`src/rtl/sensor_scheduler.sv`:
```
// sensor_scheduler: accepts one command at a time, pulses the addressed sensor
// interface, waits for its done pulse (or a timeout) and returns one response.
//
// Handshakes: a command moves when i_cmd_valid && o_cmd_ready on a rising
// edge; a response moves when o_rsp_valid && i_rsp_ready on a rising edge.
// Once o_rsp_valid is raised, status/data stay stable until that edge.
module sensor_scheduler #(
  parameter int NUM_IF         = 8,
  parameter int TIMEOUT_CYCLES = 100_000_000
) (
  input  logic                  i_Clock,
  input  logic                  i_Rst,
  input  logic                  i_cmd_valid,
  input  logic [7:0]            i_cmd_addr,
  input  logic [7:0]            i_cmd_req,
  output logic                  o_cmd_ready,
  output logic [NUM_IF-1:0]     o_if_en,
  output logic [7:0]            o_if_request,
  input  logic [8*NUM_IF-1:0]   i_if_data,
  input  logic [NUM_IF-1:0]     i_if_done,
  output logic                  o_rsp_valid,
  output logic [7:0]            o_rsp_status,
  output logic [7:0]            o_rsp_data,
  input  logic                  i_rsp_ready,
  output logic                  o_busy,
  output logic [2:0]            o_dbg_state
);

  typedef enum logic [2:0] {
    S_IDLE    = 3'd0,
    S_DECODE  = 3'd1,
    S_ENABLE  = 3'd2,
    S_WAIT    = 3'd3,
    S_RESPOND = 3'd4
  } state_t;

  localparam logic [7:0]  ST_OK      = 8'h00;
  localparam logic [7:0]  ST_BAD_IF  = 8'hE1;
  localparam logic [7:0]  ST_BAD_REQ = 8'hE2;
  localparam logic [7:0]  ST_TIMEOUT = 8'hE3;
  localparam logic [7:0]  ST_SENSOR  = 8'hE4;
  // Last counter value still inside the wait window; reaching it means the
  // TIMEOUT_CYCLES-th WAIT cycle is in progress.
  localparam logic [31:0] TO_LIMIT   = (TIMEOUT_CYCLES > 0) ? 32'(TIMEOUT_CYCLES - 1) : 32'd0;

  state_t              state_q, state_d;
  logic [7:0]          addr_q, addr_d;
  logic [7:0]          req_q, req_d;
  logic [31:0]         count_q, count_d;
  logic [NUM_IF-1:0]   if_en_q, if_en_d;
  logic [7:0]          if_req_q, if_req_d;
  logic                rsp_valid_q, rsp_valid_d;
  logic [7:0]          rsp_status_q, rsp_status_d;
  logic [7:0]          rsp_data_q, rsp_data_d;

  logic [NUM_IF-1:0]   sel_onehot;
  logic [7:0]          sel_data;
  logic                sel_done;
  logic                addr_ok;
  logic                req_ok;

  // Decode the latched address into a one-hot select and mux its data/done.
  always_comb begin
    sel_onehot = '0;
    sel_data   = 8'h00;
    for (int k = 0; k < NUM_IF; k++) begin
      if (addr_q == 8'(k)) begin
        sel_onehot[k] = 1'b1;
        sel_data      = i_if_data[8*k +: 8];
      end
    end
    sel_done = |(i_if_done & sel_onehot);
    addr_ok  = (32'(addr_q) < 32'(NUM_IF));
    req_ok   = (req_q == 8'h01) || (req_q == 8'h02) || (req_q == 8'h03);
  end

  // Next-state and next-output logic for the transaction FSM.
  always_comb begin
    state_d      = state_q;
    addr_d       = addr_q;
    req_d        = req_q;
    count_d      = count_q;
    if_en_d      = '0;
    if_req_d     = if_req_q;
    rsp_valid_d  = rsp_valid_q;
    rsp_status_d = rsp_status_q;
    rsp_data_d   = rsp_data_q;
    case (state_q)
      S_IDLE: begin
        if (i_cmd_valid) begin
          addr_d  = i_cmd_addr;
          req_d   = i_cmd_req;
          state_d = S_DECODE;
        end
      end
      S_DECODE: begin
        if (!addr_ok) begin
          rsp_status_d = ST_BAD_IF;
          rsp_data_d   = 8'h00;
          rsp_valid_d  = 1'b1;
          state_d      = S_RESPOND;
        end else if (!req_ok) begin
          rsp_status_d = ST_BAD_REQ;
          rsp_data_d   = 8'h00;
          rsp_valid_d  = 1'b1;
          state_d      = S_RESPOND;
        end else begin
          if_en_d  = sel_onehot;
          if_req_d = req_q;
          state_d  = S_ENABLE;
        end
      end
      S_ENABLE: begin
        count_d = 32'd0;
        state_d = S_WAIT;
      end
      S_WAIT: begin
        // Done wins over a timeout landing in the same cycle.
        if (sel_done) begin
          rsp_data_d   = sel_data;
          rsp_status_d = (sel_data == 8'h80) ? ST_SENSOR : ST_OK;
          rsp_valid_d  = 1'b1;
          if_req_d     = 8'h00;
          state_d      = S_RESPOND;
        end else if (count_q >= TO_LIMIT) begin
          rsp_data_d   = 8'h00;
          rsp_status_d = ST_TIMEOUT;
          rsp_valid_d  = 1'b1;
          if_req_d     = 8'h00;
          state_d      = S_RESPOND;
        end else if (count_q != 32'hFFFF_FFFF) begin
          count_d = count_q + 32'd1;
        end
      end
      S_RESPOND: begin
        if (i_rsp_ready) begin
          rsp_valid_d = 1'b0;
          state_d     = S_IDLE;
        end
      end
      default: begin
        state_d = S_IDLE;
      end
    endcase
  end

  // State and registered outputs; reset clears everything immediately.
  always_ff @(posedge i_Clock or posedge i_Rst) begin
    if (i_Rst) begin
      state_q      <= S_IDLE;
      addr_q       <= 8'h00;
      req_q        <= 8'h00;
      count_q      <= 32'd0;
      if_en_q      <= '0;
      if_req_q     <= 8'h00;
      rsp_valid_q  <= 1'b0;
      rsp_status_q <= 8'h00;
      rsp_data_q   <= 8'h00;
    end else begin
      state_q      <= state_d;
      addr_q       <= addr_d;
      req_q        <= req_d;
      count_q      <= count_d;
      if_en_q      <= if_en_d;
      if_req_q     <= if_req_d;
      rsp_valid_q  <= rsp_valid_d;
      rsp_status_q <= rsp_status_d;
      rsp_data_q   <= rsp_data_d;
    end
  end

  // Output mapping; ready/busy derive directly from the state register.
  always_comb begin
    o_cmd_ready  = (state_q == S_IDLE);
    o_busy       = (state_q != S_IDLE);
    o_if_en      = if_en_q;
    o_if_request = if_req_q;
    o_rsp_valid  = rsp_valid_q;
    o_rsp_status = rsp_status_q;
    o_rsp_data   = rsp_data_q;
    o_dbg_state  = state_q;
  end

endmodule

```
`config.mk`:
```
export PLATFORM = asap7
export DESIGN_NAME = sensor_scheduler
export DESIGN_NICKNAME = d
export VERILOG_FILES = /design/src/rtl/sensor_scheduler.sv
export SDC_FILE = /design/constraint.sdc
export NUM_CORES = 1
export LEC_CHECK = 0
export CORE_MARGIN = 1
export CORE_UTILIZATION = 45
export CORNER = BC
export DETAILED_ROUTE_END_ITERATION = 7
export DONT_BUFFER_PORTS = 1
export HOLD_SLACK_MARGIN = 5.0
export SLEW_MARGIN = 20
export SYNTH_ARGS = -nofsm -noshare
export SYNTH_HDL_FRONTEND = slang
export SYNTH_SLANG_ARGS = --single-unit
```
`constraint.sdc`:
```
# times in ps, capacitances in fF
create_clock -name i_Clock -period 270 [get_ports i_Clock]
set_clock_uncertainty 15 [all_clocks]
set_input_delay 40.5 -clock i_Clock [delete_from_list [all_inputs] [get_ports i_Clock]]
set_output_delay 40.5 -clock i_Clock [all_outputs]
set_load 0.5 [all_outputs]
```
; ---- Yosys cells after proc, flatten, opt, wreduce, memory -nomap -nowiden
; Cells that the tools add are included.
[totals]
ff_bits = 84
in_bits = 92
out_inout_bits = 38
wordCells = 104
[op_classes]
add_sub_neg = 1
n_lt_le_gt_ge = 2
eq_ne = 25
n_mux = 51
bitwise_logic = 1
n_reduce_logical = 15
[ops]
columns = cell, n
row1 = $mux W8, 23
row2 = $mux W32, 3
row3 = $pmux W32 S2, 1
row4 = $pmux W8 S2, 3
row5 = $add A32 B1 Y32 const B, 1
row6 = $eq A8 B2 Y1 const B, 4
row7 = $eq A8 B3 Y1 const B, 4
row8 = $ge A32 B27 Y1 const B, 1
row9 = $ne A32 B32 Y1 const B, 1
row10 = $mux W3, 6
row11 = $eq A8 B1 Y1 const B, 2
row12 = $pmux W3 S5, 1
row13 = $ne A2 B2 Y1 const B, 7
row14 = $mux W1, 13
row15 = $reduce_and A4 Y1, 3
row16 = $and A8 B8 Y8, 1
row17 = $eq A8 B8 Y1 const B, 1
row18 = $logic_not A8 Y1, 1
row19 = $lt A8 B4 Y1 const B, 1
row20 = $reduce_or A8 Y1, 1
row21 = $eq A3 B2 Y1 const B, 2
row22 = $ne A3 B3 Y1 const B, 2
row23 = $reduce_and A3 Y1, 2
row24 = $reduce_bool A3 Y1, 2
row25 = other kinds (7), 9

; ---- Logic depth before layout (Yosys ltp)
; Gate-level depths: netlist (run 1).
[logic_depth]
depth_word = 13
ltp_mapped = 10
depth_no_buf = 7

; ---- Worst setup path after synthesis (run 1)
; OpenSTA, ideal clock, no wires.
[synth_timing]
kind = flip-flop to flip-flop
startpoint = register count_q[2]
endpoint = register count_q[16]
setup_ps = 14.8
arrival_time_ps = 275.3
required_ps = 240.2
slack_ps = -35.1
stages_incl_launch_ff = 9
path_buffers = 1
period_less_slack_ps = 305.1
cell_sequence = DFFASRHQNx1 -> OR5x1 -> OR4x1 -> OR2x2 -> OR5x1 -> BUFx6f -> OR4x1 -> OAI21x1 -> AND3x2
[synth_via]
elab_chain_cells = 5
elab_cells_between_ends = 10
cone_classes = add/sub (1) / order compare (1) / eq/ne (3) / mux (4) / reduce/logical (1)
[synth_lines]
columns = element, line_no
row1 = start: declaration, 49  ; logic [31:0] count_q, count_d;
row2 = start signal: assignment, 163  ; count_q <= count_d;
row3 = $add A32 B1 Y32, 132  ; count_d = count_q + 32'd1;
row4 = $mux W32, 131  ; end else if (count_q != 32'hFFFF_FFFF) begin
row5 = $mux W32, 125  ; end else if (count_q >= TO_LIMIT) begin
row6 = $mux W32, 119  ; if (sel_done) begin
row7 = $pmux W32 S2, 88  ; case (state_q)
; Several ways; a longest one is shown, not always the timed one. The select of a mux whose other input is x is not followed.
; A chain may end at the register's enable or synchronous reset.

; ---- Worst setup path in the final report (run 1)
[layout_timing]
startpoint = register count_q[3]
endpoint = register count_q[18]
; The elaborated chain is that of the path after synthesis.

==> results by group, run 1 <==
Synthesis
  – Seq/Total Area, Yosys: 45.4%
  – Syn avg cell area: 0.142 sq um
  – FF+latch count, synth: 80
  – Ys flop type: DFFASRHQNx1
  – Async set or reset register ratio after synthesis: 100%
  – Mapped Cells: 471
  – Synthesized area: 66.8 sq um
  – Yosys cell types: 34
  – Synth warn: 1

Route
  – M3 WL: 689 um
  – Residual DRC: 0
  – Post-DRT Antenna Nets: 0
  – Routed via count: 5346
  – Drt first pass iters: 4
  – Drt via density: 7.02
  – WL M2: 569 um
  – DR WL M4: 169 um
  – DR WL/cell: 2.05 um
  – Total wire length: 1560 um
  – Drt initial violations: 105

Cells and area
  – P&R area growth vs syn: 26.6%
  – Share of cells above drive strength 1: 36.8%
  – Final std cells w/o fill: 762
  – Layout Nets: 761
  – Commonest cells after routing, fill and taps aside: DFFASRHQNx1 (80), TIEHIx1 (80), BUFx2 (72)
  – Antenna cells: 0

Worst setup path
  – Worst EP required: 290 ps
  – R2R setup slack: -10 ps
  – Crit path max fanout: 12
  – Crit. End Element: register
  – Critical Path AT: 300 ps
  – CP Class: register to register
  – Startpoint types: register

Placed design
  – HPWL Detailed: 1130 um
  – PortBufs: 0
  – Placed cell count: 661
  – RD Place Congestion: 0.576
  – Pre-CTS WS: -11.3 ps

Timing
  – Fin crit period: 280 ps
  – Setup tns final: -34.3 ps
  – Slew @ Worst Pin: 99.0 ps
  – Hold Fails Final Rpt: 0
  – Final period util: 104%
  – RSZ-0062 raised after global routing: yes
  – Worst hold margin: 5.01 ps
  – Setup ws final: -10.0 ps
  – Fin. max-slew vios: 0
  – Finish-stage setup viols: 11
  – Max Clk Rate: 3570 MHz
  – Rel. slew slack: 69.1%

Floorplanning
  – Die Width: 14.2 um
  – Starting density of the core: 46.3%
  – I/O pin count: 130
  – Rows: 44
  – Core area: 144 sq um
  – Chip height: 14.2 um
  – Die area: 201 sq um

Power and ir drop
  – Power Density: 7340 nW/um^2
  – Final Power: 0.621 mW
  – Max IR drop VDD: 2.51 mV
  – Leakage power: 53.9 nW

Global routing
  – Vias in the first global route: 5040
  – GR Overflow Total: 0
  – Pin count of the biggest net entering global routing: 57
  – GRT Util Overall: 9.35%
  – First-pass GRT wire length: 2390 um

Clock network
  – H-Tree Depth: 3
  – Worst-path clk slew: 19 ps
  – CTS Sinks: 80
  – Cts bufs inserted: 9
  – CTS tree: done
  – Clock root buffer master: BUFx4
  – Clk Latency, worst-skew pair: 48 ps
  – Clock Tree Buf Depth: 2

Outcome
  – Outcome: complete, but fails checks
  – Failing checks: negative setup slack

Hold path
  – HP Class: input port to async pin

Job
  – MaxCap Viol Count: 0
==> cell families (layout without fill, tap and decap cells) <==
| logic type | after synthesis | in the layout | share of synthesized area (%) |
|---|---|---|---|
| and+or+nand+nor | 167 | 167 | 23.4 |
| AOI/OAI and AO/OA | 137 | 137 | 24.1 |
| buffers and inverters | 85 | 208 | 7.04 |
| DFF | 80 | 80 | 45.4 |
| other | 2 | 82 | 0.131 |
==> state kept, by name (all words and copies together), names as in the netlist <==
register,count
o_rsp_data,8
o_rsp_valid,1
count_q,32
addr_q,8
req_q,8
o_dbg_state,3
o_rsp_status,4
o_if_request,8
o_if_en,8
==> metrics by stage <==
step	instance area, sq um	util, %
3_3_place_gp	75.9	52.6
3_5_place_dp	75.9	52.6
2_1_floorplan	70.9	-
6_report	84.6	58.6
4_1_cts	83.0	57.5
5_1_grt	84.6	58.6
==> worst max-delay path, cell delays in order (launching register included) <==
cell         delay (ps)
DFFASRHQNx1          45
OR5x1                38
OR4x1                32
OR2x2                20
OR5x1                28
BUFx6f               18
BUFx6f               15
OR3x1                24
OAI21x1               9
OA211x2              20
==> where the power goes <==
group | total [mW] | switching, mW | leakage (nW) | internal (mW)
clock network | 0.285 | 0.162 | 1.24 | 0.123
registers | 0.288 | 0 | 8.81 | 0.288
logic | 0.0481 | 0.0284 | 43.8 | 0.0196
==> area by class of cell <==
cell class                 instances  area [sq um]
fill                             763          59.7
inverter                          54          2.42
clock buffer                      12          1.30
timing repair buffer             137          12.2
tie                               82          3.59
timing repair inverter             1        0.0437
multi-input combinational        304          31.8
sequential                        80          30.3
tap                               88          2.57
clock inverter                     4         0.335
==> cells in the mapped netlist (11+ instances only) <==
cell         count  area (sq um)
AND3x1          28          2.45
NAND2x1         32          2.80
DFFASRHQNx1     80          30.3
AO21x1          22          1.92
INVx1           54          2.36
OR2x2           13          1.14
BUFx2           29          2.11
OAI22x1         11          1.60
AND4x1          14          1.43
NOR2x1          11         0.962
OA21x2          21          2.14
AND2x2          24          2.10
OA211x2         26          3.03
OAI21x1         25          2.92
OR3x1           22          1.92
==> metal layers <==
metal,GRT usage (%),vias to the layer above,share of wire (%)
M1,-,1977,-
M2,20.9,2907,36
M3,16.9,345,44
M4,4.01,113,11
M5,4.54,2,8.6
M6,0,2,0
M7,0,-,0
==> final timing paths <==
check | from | end | depth (start not counted)
worst max-delay path | count_q[3]$_DFFE_PP0P_ | count_q[18]$_DFFE_PP0P_ | 9
worst min-delay path | i_Rst | count_q[8]$_DFFE_PP0P_ | 4
worst max register to register | count_q[3]$_DFFE_PP0P_ | count_q[18]$_DFFE_PP0P_ | 9
worst min register to register | o_rsp_data[7]$_DFFE_PP0P_ | o_rsp_data[7]$_DFFE_PP0P_ | 1
max in group asynchronous | i_Rst | o_rsp_data[1]$_DFFE_PP0P_ | 4
min in group i_Clock | i_if_data[47] | o_rsp_data[7]$_DFFE_PP0P_ | 4
==> timing repair <==
item,4_1_cts,5_1_grt
pin swaps,1,11
hold endpoints to repair,49,2
cloned,0,4
setup buffers,4,7
gates resized for setup,3,13
hold buffers,68,2
setup endpoints to repair,27,31
Power figures use the tool's default switching activity.
==> run 2: changes to the inputs <==
- SKIP_CTS_REPAIR_TIMING: unset -> 1
==> run 2 against run 1 <==
  * Count of clock-buffer cells in the layout is the same
  * Critical endpoint unchanged
  * Wire length fell by 1.3%
  * Sequential power is essentially flat
  * The run still ends with negative setup slack unresolved
  * Global-route usage decreased by 0.56 points
  * Clock power about the same
==> results by group, run 2 (synthesis gave the netlist of run 1 again) <==
Outcome
  – Outcome: complete, but fails checks
  – Failing checks: negative setup slack

Route
  – Total wire length: 1540 um
  – Drt initial violations: 133
  – Drt via density: 7.00
  – Routed via count: 5309
  – Post-DRT Antenna Nets: 0
  – DR WL/cell: 2.04 um
  – Drt first pass iters: 4
  – Residual DRC: 0

Power and ir drop
  – Sw power: 0.192 mW
  – Max IR drop VDD: 2.40 mV
  – Power Density: 7400 nW/um^2
  – Register share of total power: 46.3%
  – Combinational power share: 7.7%
  – Sw Ratio: 30.8%
  – Int Pwr: 0.431 mW
  – Clock power frac: 46.0%
  – Leakage power: 53.3 nW

Worst setup path
  – Worst EP required: 290 ps
  – Critical Path AT: 300 ps
  – Crit. End Element: register
  – Critical register-to-register path startpoint: count_q[1]$_DFFE_PP0P_
  – Crit path max fanout: 12
  – CP Class: register to register
  – CP Launch Point: count_q[1]$_DFFE_PP0P_
  – Startpoint types: register

Floorplanning
  – I/O pin count: 130
  – Die Width: 14.2 um
  – Chip height: 14.2 um
  – Starting density of the core: 46.3%
  – Die area: 201 sq um
  – Core area: 144 sq um
  – Rows: 44

Clock network
  – Worst-path clk slew: 19 ps
  – Clk Latency, worst-skew pair: 48 ps
  – Clock Tree Buf Depth: 2
  – CTS Sinks: 80
  – CTS tree: done
  – Clock root buffer master: BUFx4
  – Cts bufs inserted: 9
  – H-Tree Depth: 3

Placed design
  – Pre-CTS WS: -11.3 ps
  – RD Place Congestion: 0.576
  – PortBufs: 0
  – Instance area at placement: 75.9 sq um
  – Placed cell count: 661
  – HPWL Detailed: 1130 um

Global routing
  – GR Overflow Total: 0
  – Vias in the first global route: 4646
  – First-pass GRT wire length: 2240 um
  – M2 usage: 19.7%
  – GR Util M3: 15.1%
  – M4 Usage GRT: 4.57%
  – GRT Max-Usage Layer: M2
  – GRT Util Overall: 8.79%
  – Pin count of the biggest net entering global routing: 57

Cells and area
  – Final std cells w/o fill: 758
  – Core Util, Final: 58.4%
  – Commonest cells after routing, fill and taps aside: DFFASRHQNx1 (80), TIEHIx1 (80), BUFx2 (72)
  – Biggest register: count_q
  – Largest register FFs: 32
  – Fill count: 747
  – Design Area, Final: 84.2 sq um
  – Share of cells above drive strength 1: 36.6%
  – Layout Nets: 757
  – Antenna cells: 0
  – P&R area growth vs syn: 26.0%

Timing
  – Fin. max-slew vios: 0
  – RSZ-0062 raised after global routing: yes
  – Max Clk Rate: 3570 MHz
  – Slew @ Worst Pin: 107 ps
  – Finish-stage setup viols: 20
  – Setup ws final: -10.3 ps
  – Setup tns final: -86.1 ps
  – Hold Fails Final Rpt: 0
  – Fin crit period: 280 ps
  – Rel. slew slack: 66.7%
  – Final period util: 104%

Job
  – MaxCap Viol Count: 0

Hold path
  – HP Class: input port to async pin
-- run 2: cell types whose count changed in the layout (fill, tap and decap cells not counted) --
cell / change
BUFx4f: -1
BUFx3: -1
BUFx6f: -1
INVx1: -1
-- run 2: critical path, stage by stage, from the launching register on --
cell         delay, ps
DFFASRHQNx1         48
OR5x1               35
OR4x1               32
OR2x2               20
OR5x1               28
BUFx6f              18
BUFx6f              15
OR3x1               24
OAI21x1              9
OA211x2             20
-- run 2: final cells by class --
type / count / area, sq um / share of cell area, %
multi-input cells: 304 / 31.8 / 37.8
flip-flops and latches: 80 / 30.3 / 36.0
repair buffers: 134 / 11.9 / 14.1
tie cells: 82 / 3.59 / 4.26
well taps: 88 / 2.57 / 3.05
inverters: 54 / 2.42 / 2.87
clock buffers: 12 / 1.30 / 1.54
clock inverters: 4 / 0.335 / 0.398
-- run 2: path summary, 6_finish.rpt --
check | endpoint | slack, ps | cells after the start
max in group asynchronous | o_rsp_data[1]$_DFFE_PP0P_ | 198 | 4
min in group i_Clock | o_rsp_data[7]$_DFFE_PP0P_ | 7 | 4
setup / recovery | count_q[18]$_DFFE_PP0P_ | -10 | 9
setup reg to reg | count_q[18]$_DFFE_PP0P_ | -10 | 9
hold reg to reg | o_rsp_data[7]$_DFFE_PP0P_ | 24 | 1
hold / removal | count_q[10]$_DFFE_PP0P_ | 4 | 4
-- run 2: metal layers --
layer,part of all wire [%],wire (um)
M7,0,0
M6,0,0
M5,8.6,133
M4,11,167
M3,43,671
M2,37,570
-- run 2: power by group through the flow --
stage	sequential (mW)	combinational (mW)	clock (mW)
floorplan	0.299	0.0290	0
CTS	0.288	0.0317	0.288
finish	0.288	0.0480	0.287
global route	0.288	0.0510	0.302
global placement	0.297	0.0314	0
detailed placement	0.297	0.0317	0
-- run 2: through the flow --
| stage | power [mW] | hold slack, ps |
|---|---|---|
| finish | 0.623 | 4.49 |
| global route | 0.641 | 5.52 |
| CTS | 0.608 | -23.3 |
| detailed placement | 0.329 | 23.8 |
| global placement | 0.329 | 23.5 |
| floorplan | 0.328 | 22.3 |
